### src/rtl/muldiv_sequencer.sv
// Iterative HI/LO multiply/divide unit: shift-add multiply, restoring divide,
// plus MTHI/MTLO writes and a stall request for HI/LO consumers while busy.
module muldiv_sequencer #(
    parameter int WIDTH = 32,
    parameter int CNT_W = 6
) (
    input  logic             clk,
    input  logic             rst_n,
    input  logic             req_valid,
    input  logic [5:0]       funct,
    input  logic [WIDTH-1:0] rs_val,
    input  logic [WIDTH-1:0] rt_val,
    output logic             busy,
    output logic             done,
    output logic             stall,
    output logic [WIDTH-1:0] hilo_rd,
    output logic [WIDTH-1:0] hi,
    output logic [WIDTH-1:0] lo
);
    localparam logic [5:0] F_MFHI  = 6'b010000;
    localparam logic [5:0] F_MTHI  = 6'b010001;
    localparam logic [5:0] F_MTLO  = 6'b010011;
    localparam logic [5:0] F_MULT  = 6'b011000;
    localparam logic [5:0] F_MULTU = 6'b011001;
    localparam logic [5:0] F_DIV   = 6'b011010;
    localparam logic [5:0] F_DIVU  = 6'b011011;

    typedef enum logic [1:0] {IDLE, RUN, FIN} state_t;

    state_t             state_q, state_d;
    logic [CNT_W-1:0]   cnt_q, cnt_d;
    logic [2*WIDTH-1:0] acc_q, acc_d;
    logic [WIDTH-1:0]   opnd_q, opnd_d;
    logic [WIDTH-1:0]   rs_raw_q, rs_raw_d;
    logic               is_div_q, is_div_d;
    logic               neg_q, neg_d;
    logic               neg_rem_q, neg_rem_d;
    logic [WIDTH-1:0]   hi_q, hi_d;
    logic [WIDTH-1:0]   lo_q, lo_d;
    logic               done_q, done_d;

    logic               is_mul, is_dv, signed_op, is_grp;
    logic               rs_neg, rt_neg;
    logic [WIDTH-1:0]   rs_mag, rt_mag;
    logic [WIDTH:0]     mul_sum, div_trial;
    logic [2*WIDTH-1:0] prod_fix;
    logic [WIDTH-1:0]   quo, rem;

    // Funct groups: mul/div ops are 0110xx, move ops are 0100xx.
    assign is_mul    = (funct == F_MULT) || (funct == F_MULTU);
    assign is_dv     = (funct == F_DIV)  || (funct == F_DIVU);
    assign is_grp    = (funct[5:4] == 2'b01) && !funct[2];
    assign signed_op = !funct[0];
    assign rs_neg    = signed_op && rs_val[WIDTH-1];
    assign rt_neg    = signed_op && rt_val[WIDTH-1];
    assign rs_mag    = rs_neg ? ('0 - rs_val) : rs_val;
    assign rt_mag    = rt_neg ? ('0 - rt_val) : rt_val;

    // Multiply keeps {partial, multiplier}; divide keeps {remainder, dividend/quotient}.
    assign mul_sum   = {1'b0, acc_q[2*WIDTH-1:WIDTH]} + {1'b0, (acc_q[0] ? opnd_q : '0)};
    assign div_trial = {acc_q[2*WIDTH-1:WIDTH], acc_q[WIDTH-1]} - {1'b0, opnd_q};
    assign prod_fix  = neg_q ? ('0 - acc_q) : acc_q;
    assign quo       = acc_q[WIDTH-1:0];
    assign rem       = acc_q[2*WIDTH-1:WIDTH];

    always_comb begin
        state_d   = state_q;
        cnt_d     = cnt_q;
        acc_d     = acc_q;
        opnd_d    = opnd_q;
        rs_raw_d  = rs_raw_q;
        is_div_d  = is_div_q;
        neg_d     = neg_q;
        neg_rem_d = neg_rem_q;
        hi_d      = hi_q;
        lo_d      = lo_q;
        done_d    = 1'b0;
        case (state_q)
            IDLE: begin
                if (req_valid && (is_mul || is_dv)) begin
                    state_d   = RUN;
                    cnt_d     = '0;
                    is_div_d  = is_dv;
                    rs_raw_d  = rs_val;
                    neg_d     = rs_neg ^ rt_neg;
                    neg_rem_d = rs_neg;
                    if (is_dv) begin
                        acc_d  = {{WIDTH{1'b0}}, rs_mag};
                        opnd_d = rt_mag;
                    end else begin
                        acc_d  = {{WIDTH{1'b0}}, rt_mag};
                        opnd_d = rs_mag;
                    end
                end else if (req_valid && funct == F_MTHI) begin
                    hi_d = rs_val;
                end else if (req_valid && funct == F_MTLO) begin
                    lo_d = rs_val;
                end
            end
            RUN: begin
                if (is_div_q) begin
                    if (!div_trial[WIDTH])
                        acc_d = {div_trial[WIDTH-1:0], acc_q[WIDTH-2:0], 1'b1};
                    else
                        acc_d = {acc_q[2*WIDTH-2:0], 1'b0};
                end else begin
                    acc_d = {mul_sum, acc_q[WIDTH-1:1]};
                end
                cnt_d = cnt_q + CNT_W'(1);
                if (cnt_q == CNT_W'(WIDTH-1))
                    state_d = FIN;
            end
            FIN: begin
                state_d = IDLE;
                done_d  = 1'b1;
                if (!is_div_q) begin
                    hi_d = prod_fix[2*WIDTH-1:WIDTH];
                    lo_d = prod_fix[WIDTH-1:0];
                end else if (opnd_q == '0) begin
                    // Divide by zero: raw dividend in HI, no sign correction.
                    hi_d = rs_raw_q;
                    lo_d = '1;
                end else begin
                    hi_d = neg_rem_q ? ('0 - rem) : rem;
                    lo_d = neg_q ? ('0 - quo) : quo;
                end
            end
            default: state_d = IDLE;
        endcase
    end

    always_ff @(posedge clk or negedge rst_n) begin
        if (!rst_n) begin
            state_q   <= IDLE;
            cnt_q     <= '0;
            acc_q     <= '0;
            opnd_q    <= '0;
            rs_raw_q  <= '0;
            is_div_q  <= 1'b0;
            neg_q     <= 1'b0;
            neg_rem_q <= 1'b0;
            hi_q      <= '0;
            lo_q      <= '0;
            done_q    <= 1'b0;
        end else begin
            state_q   <= state_d;
            cnt_q     <= cnt_d;
            acc_q     <= acc_d;
            opnd_q    <= opnd_d;
            rs_raw_q  <= rs_raw_d;
            is_div_q  <= is_div_d;
            neg_q     <= neg_d;
            neg_rem_q <= neg_rem_d;
            hi_q      <= hi_d;
            lo_q      <= lo_d;
            done_q    <= done_d;
        end
    end

    assign busy    = (state_q != IDLE);
    assign done    = done_q;
    assign stall   = req_valid && busy && is_grp;
    assign hilo_rd = (funct == F_MFHI) ? hi_q : lo_q;
    assign hi      = hi_q;
    assign lo      = lo_q;
endmodule

### config.mk
export PLATFORM = ihp-sg13g2
export DESIGN_NAME = muldiv_sequencer
export DESIGN_NICKNAME = d
export VERILOG_FILES = /design/src/rtl/muldiv_sequencer.sv
export SDC_FILE = /design/constraint.sdc
export NUM_CORES = 1
export LEC_CHECK = 0
export BUFFER_PORTS_ARGS = -buffer_cell sg13g2_buf_2
export CAP_MARGIN = 30
export CORE_ASPECT_RATIO = 0.6
export CORE_MARGIN = 20
export CORE_UTILIZATION = 40
export CTS_BUF_LIST = sg13g2_buf_16
export DETAILED_ROUTE_END_ITERATION = 10
export PLACE_DENSITY = 0.54
export SYNTH_ARGS = -nofsm -noshare
export SYNTH_HDL_FRONTEND = slang
export SYNTH_SLANG_ARGS = --single-unit
### constraint.sdc
create_clock -name clk -period 4.7 [get_ports clk]
set_input_delay 0.47 -clock clk [delete_from_list [all_inputs] [get_ports clk]]
set_output_delay 0.47 -clock clk [all_outputs]
set_load 0.02 [all_outputs]
== After elaboration in Yosys (flattened, before gate mapping) ==
Cells that the tools add are included.
Word-level totals
  output and inout port bits: 99
  input bits: 73
  register bits: 204
  word-level logic and storage cells: 90
Cells by class
  eq/ne operators: 17
  bitwise operators: 1
  reduce and logical (&&, ||, !) cells: 23
  add/subtract/negate cells: 8
  mux-type cells: 30
Operators with widths (count)
  2-to-1 mux 32 bit: 17
  2-to-1 mux 64 bit: 4
  case mux 32 bit (2 select lines): 2
  case mux 64 bit (2 select lines): 1
  subtractor 1 x 32 -> 32 bit (first input constant): 4
  subtractor 1 x 64 -> 64 bit (first input constant): 1
  equality test 6 x 5 -> 1 bit (second input constant): 8
  adder 32 x 32 -> 33 bit: 1
  subtractor 33 x 32 -> 33 bit: 1
  zero test 32 bit: 1
  inequality test 2 bit (second input constant): 6
  case mux 6 bit (2 select lines): 1
  logical AND 1 bit: 8
  adder 6 x 1 -> 6 bit (second input constant): 1
  2-to-1 mux 6 bit: 1
  AND reduction 2 bit: 3
  nonzero test 2 bit: 3
  equality test 2 x 1 -> 1 bit (second input constant): 2
  2-to-1 mux 2 bit: 2
  case mux 2 bit (2 select lines): 1
  AND reduction 4 bit: 1
  logical OR 1 bit: 3
  AND reduction 3 bit: 1
  equality test 2 bit (second input constant): 1
  4 further kinds: 5

== Logic depth before layout (Yosys ltp) ==
Gate-level depths: netlist of run 1.
  depth in word-level cells: 6
  gate-level depth with buffers: 19
  depth with buffers taken out: 13

== Worst setup path before layout of run 1 ==
OpenSTA, ideal clock, no wires.
  path type: input to register
  start: in rs_val[1]
  end: reg acc_q[31]
  setup slack: 2.146 ns
  arrival: 2.437 ns
  data required time: 4.583 ns
  path buffers: 5
  library setup time: 0.117 ns
  stages: 18
  path through: buf_4 -> or4_1 -> buf_2 -> nor4_2 -> nand4_1 -> nor2_2 -> nand4_1 -> buf_4 -> or3_1 -> buf_2 -> nand2b_1 -> or2_1 -> buf_1 -> nor3_1 -> a22oi_1 -> mux2_1 -> a21oi_1 -> a21o_1
Between the ends
  longest elaborated chain between the ends: 5
RTL lines
  start, declared: line 11  | input logic [WIDTH-1:0] rs_val,
  subtractor 1 x 32 -> 32 bit: line 56  | assign rs_mag = rs_neg ? ('0 - rs_val) : rs_val;
  2-to-1 mux 32 bit: line 56
  2-to-1 mux 32 bit: line 87  | if (is_dv) begin
  2-to-1 mux 64 bit: line 80  | if (req_valid && (is_mul || is_dv)) begin
  case mux 64 bit (2 select lines): line 78  | case (state_q)
  end signal, assigned: line 136  | acc_q <= '0;
  end signal, assigned: line 148  | acc_q <= acc_d;
  end, declared: line 32  | logic [2*WIDTH-1:0] acc_q, acc_d;
Every way passes these cells. The select of a mux whose other input is x is not followed.
A chain may end at the register's enable or synchronous reset.

== Worst setup path in the final report of run 1 ==
  start: reg opnd_q[1]
  end: reg acc_q[36]
Between the ends
  longest elaborated chain between the ends: 4
  elaborated cells on any way between the ends: 6
  those cells by class: 2 x add/sub; 4 x mux
RTL lines
  start, declared: line 33  | logic [WIDTH-1:0] opnd_q, opnd_d;
  start signal, assigned: line 149  | opnd_q <= opnd_d;
  subtractor 33 x 32 -> 33 bit / 2-to-1 mux 32 bit (equally long branches): line 61, 60
  2-to-1 mux 64 bit / adder 32 x 32 -> 33 bit (equally long branches): line 102, 60
  2-to-1 mux 64 bit (*): line 101  | if (is_div_q) begin
  case mux 64 bit (2 select lines) (*): line 78
Mark *: on every way between the ends. The rest lies on a longest branch, timed or not.

==> results.yml, run 1 <==
outcome:
  status: "finished clean"
route:
  vias: 18200
  wl_metal2_um: 43600
  wl_metal4_um: 2070
  drt-vias-per-instance: 6.76
  drt_wl_total_um: 93900
  avgRoutedWirePerCell_um: 34.8
  firstDrtPassIters: 5
  drc_errors: 0
  wl_metal3_um: 48100
  drt_iter0_markers: 1020
  postRouteAntennaNets: 0
critical_path:
  cp_top_family: "compound AO/OA/AOI/OAI gates"
  worstPathArrival_ns: 3.53
  cp_cell_sequence: "buf_1 -> nor2b_1 -> a221oi_1 -> nand4_1 -> a221oi_1 -> a21oi_1 -> nand3_1 -> a221oi_1 -> or3_1 -> and3_1 -> o21ai_1 -> buf_2 -> buf_1 -> nand4_1 -> xnor2_1 -> o21ai_1"
  reg2reg_depth: 16
  critical_path.startpoint_type: "flip-flop"
  end_kind: "flip-flop"
  cp_slowest_cell: "o21ai_1"
  path_buf_inv: 3
  cpMostUsedCell: "a221oi_1"
  path_max_fanout: 8
  path_depth: 16
  crit_required_ns: 4.83
  slowest_delay_ns: 0.37
  critPathKind: "reg -> reg"
synthesis:
  syn_inst: 2560
  syn_avg_cell_area_um2: 13.2
  synth-seq-cells: 204
  synthFlopType: "dfrbpq_1"
  yosys.area.top_type: "dfrbpq_1"
  synth_area_um2: 33700
  yosysWarnings: 1
  synth_top_area_share_pct: 29.7
  ys_types: 39
  ys_top_cells_by_area: "dfrbpq_1 30%, o21ai_1 8.2%, xnor2_1 8.1%"
  synth_top_cells_by_count: "305 x o21ai_1, 273 x nand2_1, 272 x buf_1"
  yosysMostFrequentCell: "o21ai_1"
  yosysSeqAreaShare_pct: 29.7
  syn_nets: 2633
timing:
  skew_ns: 0.00582
  rsz0062_at_grt: "no"
  fanout_violations: 0
  finalSetupViolations: 0
  drv_slew: 0
  max_slew_margin_pct: 68.1
  hold_violations: 0
  min_period_over_period_pct: 72.3
  finalSetupTns_ns: 0
  max_freq_mhz: 294
  worst_pin_slew_ns: 0.800
  min_period_ns: 3.40
cts:
  cts_buffer_depth: 3
  tritoncts: "built"
  clkSinkCount: 204
  root_buffer: "buf_16"
  clock_latency_ns: 0.26
  h-tree-depth: 2
  post_cts_resized: 0
  cts_made_buffers: 31
  cts.clk_slew.worst_paths_ns: 0.03
  hold_buffers: 0
  cts_setup_buffers: 0
floorplan:
  design.die.area_um2: 110000
  die_h_um: 265
  rows: 58
  start_util_pct: 41.1
  boundaryPins: 172
  core_um2: 82100
  taps: 0
  die_x_um: 415
final_layout:
  fin_util_pct: 43.5
  syn2layout_area_growth_pct: 5.98
  antenna_cells: 0
  design_area_um2: 35700
  drive_above_1_share_pct: 8.49
  nets: 2768
place:
  place_area_um2: 34200
  port-buffer-count: 171
  hpwl_um: 76700
  gp_congestion: 0.508
power:
  power_leakage_nw: 3050
  powerDensity_nw_per_um2: 282
  finalPower_mw: 10.1
  ir_worst_vdd_uv: 8210
global_routing:
  grt_overflow: 0
  antenna_found_initial: 0
  grt_max_degree: 9
  grt_use_total_pct: 10.8
  grt_pass1_wl_um: 138000
  grt_pass1_vias: 18400
hold_path:
  hold_class: "reg -> reg"
  min_path_cells: 1
run:
  maxCapViolations: 0
cells by family after synthesis:
logic type	after synthesis	share of synthesized area, %
AOI/OAI and AO/OA	647	18.9
xor gates and xnor gates	260	11.2
buffers and inverters	420	10.3
DFF	204	29.7
muxes	132	7.12
and+or+nand+nor	897	22.9
flip-flops by register name (all words and copies together), names as in the netlist:
name	count
acc_q	64
hi	32
lo	32
opnd_q	32
rs_raw_q	32
cnt_q	6
state_q	2
done	1
is_div_q	1
neg_q	1
neg_rem_q	1
through the flow:
step / setup slack [ns] / hold slack, ns / instances
2_1_floorplan: 2.15 / 0.253 / 2560
3_3_place_gp: 1.52 / 0.264 / 2662
3_5_place_dp: 1.41 / 0.268 / 2662
4_1_cts: 1.40 / 0.275 / 2696
5_1_grt: 1.06 / 0.285 / 2696
6_report: 1.30 / 0.271 / 2696
cell usage in the layout (no fill, tap or decap), types with 69 or more instances in the layout:
cell | synthesis | layout
o21ai_1 | 305 | 305
nand2_1 | 273 | 273
buf_1 | 272 | 266
dfrbpq_1 | 204 | 204
nor2_1 | 193 | 193
xnor2_1 | 187 | 187
a21oi_1 | 183 | 183
buf_2 | 28 | 177
mux2_1 | 130 | 130
a22oi_1 | 97 | 97
nand2b_1 | 92 | 92
inv_1 | 76 | 76
xor2_1 | 73 | 73
nand3_1 | 69 | 69
final cells by class:
cell class                      count  area [µm²]
Clock buffer                       33        1500
Inverter                           79         435
Sequential cell                   204        9990
Timing Repair Buffer              443        3540
Multi-Input combinational cell   1936       20200
Fill cell                        5200       46400
Clock inverter                      1        10.9
where the power goes:
part,switching (mW),total [mW],internal [mW]
clock network,0.602,1.63,1.02
logic,2.87,4.75,1.88
registers,0.529,3.70,3.17
worst paths after layout:
path | slack [ns] | startpoint | endpoint
max | 1.30 | opnd_q[1] | acc_q[36]
min | 0.27 | cnt_q[5] | state_q[1]
max reg2reg | 1.30 | opnd_q[1] | acc_q[36]
min reg2reg | 0.27 | cnt_q[5] | state_q[1]
max in group asynchronous | 3.05 | rst_n | lo[25]
min in group asynchronous | 0.49 | rst_n | opnd_q[23]
metal layers:
| layer | track usage (%) | up-vias | share of wire [%] |
|---|---|---|---|
| Metal5 | 0 | - | 0.097 |
| Metal2 | 23.3 | 8701 | 46 |
| Metal3 | 20.2 | 413 | 51 |
| Metal4 | 0 | 9 | 2.2 |
| Metal1 | - | 9101 | - |
No activity file was read; power rests on OpenSTA's default activity.
==> run 2, diff against run 1 <==
- clock period: 4.7 -> 3.15 ns (I/O delays scaled with it)
==> results.yml, run 2 (synthesized netlist as in run 1, its figures left out) <==
timing:
  min_period_over_period_pct: 92.1
  rsz0062_at_grt: "yes"
  layout_setup_ws_ns: 0.248
  worst_pin_slew_ns: 0.640
  drv_slew: 0
  finalSetupTns_ns: 0
  max_freq_mhz: 345
  hold_violations: 0
  finalSetupViolations: 0
  whs_ns: 0.278
  skew_ns: 0.00824
  max_slew_margin_pct: 74.5
  min_period_ns: 2.90
  fanout_violations: 0
floorplan:
  core_um2: 82100
  design.die.area_um2: 110000
  die_x_um: 415
  die_h_um: 265
  rows: 58
  taps: 0
  start_util_pct: 41.1
  boundaryPins: 172
global_routing:
  grt_max_degree: 9
  grt_pass1_wl_um: 140000
  antenna_found_initial: 0
  grt_overflow: 0
  grt_use_total_pct: 11.0
  grt_pass1_vias: 18600
cts:
  h-tree-depth: 2
  root_buffer: "buf_16"
  cts_made_buffers: 31
  tritoncts: "built"
  cts.clk_slew.worst_paths_ns: 0.03
  clkSinkCount: 204
  clock_latency_ns: 0.26
  cts_buffer_depth: 3
critical_path:
  slowest_delay_ns: 0.26
  critical_path.startpoint_type: "flip-flop"
  r2r-start: "acc_q[38]"
  critPathKind: "reg -> reg"
  rrSetupSlack_ns: 0.25
  reg2reg_to: "acc_q[54]"
  crit_required_ns: 3.29
  startpoint: "acc_q[38]"
  worstPathArrival_ns: 3.05
  cp_cell_sequence: "inv_2 -> a221oi_1 -> a221oi_1 -> a22oi_1 -> o21ai_1 -> nand3_1 -> a221oi_1 -> or3_1 -> buf_1 -> nand3_1 -> nand3_1 -> buf_8 -> buf_1 -> nand2_1 -> or4_1 -> nand4_1"
  end_kind: "flip-flop"
  cp_slowest_cell: "dfrbpq_1"
  crit_end: "acc_q[54]"
  path_max_fanout: 8
  reg2reg_depth: 16
power:
  powerDensity_nw_per_um2: 419
  power_leakage_nw: 3030
  finalPower_mw: 15.2
  ir_worst_vdd_uv: 9150
route:
  wl_metal4_um: 2070
  wl_metal3_um: 49600
  drc_errors: 0
  drt_iter0_markers: 978
  drt_wl_total_um: 94900
  vias: 18300
  postRouteAntennaNets: 0
  avgRoutedWirePerCell_um: 34.5
  drt-vias-per-instance: 6.65
  wl_metal2_um: 43200
  firstDrtPassIters: 4
final_layout:
  largest_register: "acc_q"
  fillers: 5168
  antenna_cells: 0
  final_common_cell: "o21ai_1"
  most-common-layout-cells: "305 x o21ai_1, 285 x buf_1, 273 x nand2_1"
  design_area_um2: 36300
  drive_above_1_share_pct: 9.54
  syn2layout_area_growth_pct: 7.67
  largest_reg_flops: 64
  nets: 2819
place:
  port-buffer-count: 171
  place_area_um2: 34800
  gp_congestion: 0.510
  hpwl_um: 78500
  pre_cts_ws_ns: 0.219
outcome:
  status: "finished clean"
run:
  maxCapViolations: 0
hold_path:
  min_from: "cnt_q[5]"
  hold_class: "reg -> reg"
## run 2: changes by cell type in the layout (fill, tap and decap cells not counted)
cell / change
buf_1: +19
buf_8: +6
a21oi_2: +1
buf_4: +9
buf_2: +17
a21oi_1: -1
## run 2: area by class of cell
class	instances	area, µm²	share of cell area (%)
clock inverter	1	10.9	0.0300
sequential	204	9990	27.5
clock buffer	33	1500	4.13
multi-input combinational	1936	20200	55.8
inverter	79	435	1.20
timing repair buffer	494	4100	11.3
## run 2: how the worst min path moves through the flow
| stage | slack [ns] | cells past startpoint | to |
|---|---|---|---|
| final | 0.28 | 1 | state_q[1] |
| after global routing | 0.28 | 2 | rs_raw_q[15] |
| after floorplan | 0.25 | 1 | state_q[1] |
| after detailed placement | 0.27 | 1 | state_q[1] |
| after CTS | 0.27 | 2 | rs_raw_q[14] |
| after global placement | 0.27 | 1 | state_q[1] |
## run 2: metrics by stage
| step | utilization [%] | cells |
|---|---|---|
| 2_1_floorplan | - | 2560 |
| 3_3_place_gp | 42.3 | 2711 |
| 3_5_place_dp | 42.3 | 2711 |
| 4_1_cts | 44.2 | 2745 |
| 5_1_grt | 44.2 | 2747 |
| 6_report | 44.2 | 2747 |
## run 2: where the power goes
part / internal (mW) / switching [mW]
sequential: 4.73 / 0.796
combinational: 2.99 / 4.29
clock: 1.53 / 0.882
total: 9.24 / 5.97
## run 2: critical path: cells and delay by family, from the launching register on
kind / cells / cell delay (ns)
AND/OR/NAND/NOR: 7 / 1.04
buffers and inverters: 4 / 0.48
AO/OA/AOI/OAI: 5 / 0.97
flip-flops: 1 / 0.26
## run 2: metal layers
layer / global-route usage, % / vias up / share of wire, %
Metal5: 0 / - / 0.026
Metal4: 0.0970 / 3 / 2.2
Metal3: 21.0 / 393 / 52
Metal2: 22.9 / 8654 / 45
Metal1: - / 9216 / -
## run 2: timing repair
item                                    4_1_cts  5_1_grt
resized for setup                             0        1
hold buffers                                  0        0
endpoints found under the setup margin        0        5
setup buffers                                 0        2
==> run 3, diff against run 2 <==
- GPL_TIMING_DRIVEN: default -> 0
- clock period: 3.15 -> 2.9 ns (I/O delays scaled with it)
==> results.yml, run 3 (synthesized netlist as in run 1, its figures left out) <==
outcome:
  status: "finished clean"
cts:
  cts_buffer_depth: 3
  clkSinkCount: 204
  clock_latency_ns: 0.27
  root_buffer: "buf_16"
  hold_buffers: 0
  tritoncts: "built"
  cts.clk_slew.worst_paths_ns: 0.03
  cts_made_buffers: 31
  h-tree-depth: 2
timing:
  fanout_violations: 0
  drv_slew: 0
  max_freq_mhz: 347
  hold_violations: 0
  min_period_ns: 2.89
  rsz0062_at_grt: "yes"
  finalSetupViolations: 0
  skew_ns: 0.00854
  worst_pin_slew_ns: 0.591
  min_period_over_period_pct: 99.5
  whs_ns: 0.258
  max_slew_margin_pct: 76.4
final_layout:
  fin_cells: 2988
  nets: 3060
  final_common_cell: "buf_1"
  largest_reg_flops: 64
  most-common-layout-cells: "478 x buf_1, 305 x o21ai_1, 273 x nand2_1"
  largest_register: "acc_q"
  drive_above_1_share_pct: 11.4
  syn2layout_area_growth_pct: 15.9
  fillers: 5099
  fin_util_pct: 47.6
  design_area_um2: 39100
  antenna_cells: 0
route:
  wl_metal3_um: 71700
  vias: 20500
  drt_wl_total_um: 129000
  drc_errors: 0
  drt-vias-per-instance: 6.85
  drt_iter0_markers: 1403
  firstDrtPassIters: 7
  avgRoutedWirePerCell_um: 43.2
  wl_metal4_um: 5370
  postRouteAntennaNets: 0
  wl_metal2_um: 47900
place:
  hpwl_um: 109000
  gp_congestion: 0.531
  placed_cells: 2910
  port-buffer-count: 137
  place_area_um2: 36500
floorplan:
  die_h_um: 265
  core_um2: 82100
  design.die.area_um2: 110000
  start_util_pct: 41.1
  die_x_um: 415
  taps: 0
  boundaryPins: 172
  rows: 58
hold_path:
  hold_class: "in -> reg"
  min_path_cells: 2
critical_path:
  reg2reg_depth: 18
  critical_path.startpoint_type: "flip-flop"
  worstPathArrival_ns: 3.02
  path_max_fanout: 8
  critPathKind: "reg -> reg"
  crit_required_ns: 3.04
  end_kind: "flip-flop"
global_routing:
  grt_pass1_wl_um: 178000
  grt_overflow: 0
  grt_max_degree: 11
  grt_pass1_vias: 20200
  grt_use_total_pct: 14.9
  antenna_found_initial: 0
run:
  maxCapViolations: 0
power:
  powerDensity_nw_per_um2: 465
  ir_worst_vdd_uv: 20500
  power_leakage_nw: 2880
-- run 3: cell types whose count changed in the layout (fill, tap and decap cells not counted), moves of 8 or more --
cell,previous run,this run
buf_4,9,25
nor4_2,4,15
nor4_1,36,25
buf_1,285,478
buf_8,6,30
buf_16,33,41
-- run 3: final timing paths --
kind                       slack, ns       start           end
min reg2reg                     0.28    cnt_q[5]    state_q[1]
min                             0.26  rs_val[28]  rs_raw_q[28]
max in group asynchronous       1.29       rst_n        hi[13]
max reg2reg                     0.01    acc_q[0]        hi[16]
max                             0.01    acc_q[0]        hi[16]
min in group asynchronous       0.71       rst_n     acc_q[47]
-- run 3: routing by layer --
metal	track usage, %	vias up	share of wire [%]
Metal5	1.48	-	3.1
Metal4	0.403	117	4.2
Metal3	30.4	1000	56
Metal2	26.6	9650	37
Metal1	-	9709	-
-- run 3: stage by stage --
stage	power [mW]	setup WS, ns	setup TNS, ns
6_report	18.2	0.0147	0
5_1_grt	19.0	-0.100	-1.16
4_1_cts	17.5	0.00188	0
3_5_place_dp	14.7	-0.661	-31.71
3_3_place_gp	14.1	-0.552	-77.92
2_1_floorplan	11.7	0.460	0
-- run 3: area by class of cell --
type / count / area (µm²) / area share [%]
buffer: 328 / 3020 / 7.73
clock buffer: 33 / 1500 / 3.83
clock inverter: 1 / 10.9 / 0.0279
inverter: 79 / 443 / 1.13
multi-input combinational: 1936 / 20400 / 52.3
sequential: 204 / 10000 / 25.6
timing repair buffer: 407 / 3640 / 9.33
-- run 3: repair_timing --
action / 4_1_cts / 5_1_grt
resized for setup: 49 / 78
pin swaps: 27 / 62
setup endpoints to repair: 92 / 69
setup buffers: 25 / 31
-- run 3: worst max-delay path, cell delays in order (launching register included) --
cell and delay, ns:
dfrbpq_1 0.18, buf_8 0.08, nor3_2 0.11, nand4_1 0.16, or3_1 0.20, buf_8 0.10, or4_1 0.23, or3_1 0.19
or4_1 0.23, buf_8 0.09, or4_1 0.26, or3_1 0.22, buf_8 0.12, buf_16 0.08, buf_16 0.08, o21ai_1 0.09
nand3b_1 0.11, o21ai_1 0.14, a21oi_1 0.09
-- run 3: power by group --
part / switching (mW) / internal (mW)
Sequential: 0.305 / 5.13
Clock: 0.991 / 1.66
Combinational: 6.12 / 3.97
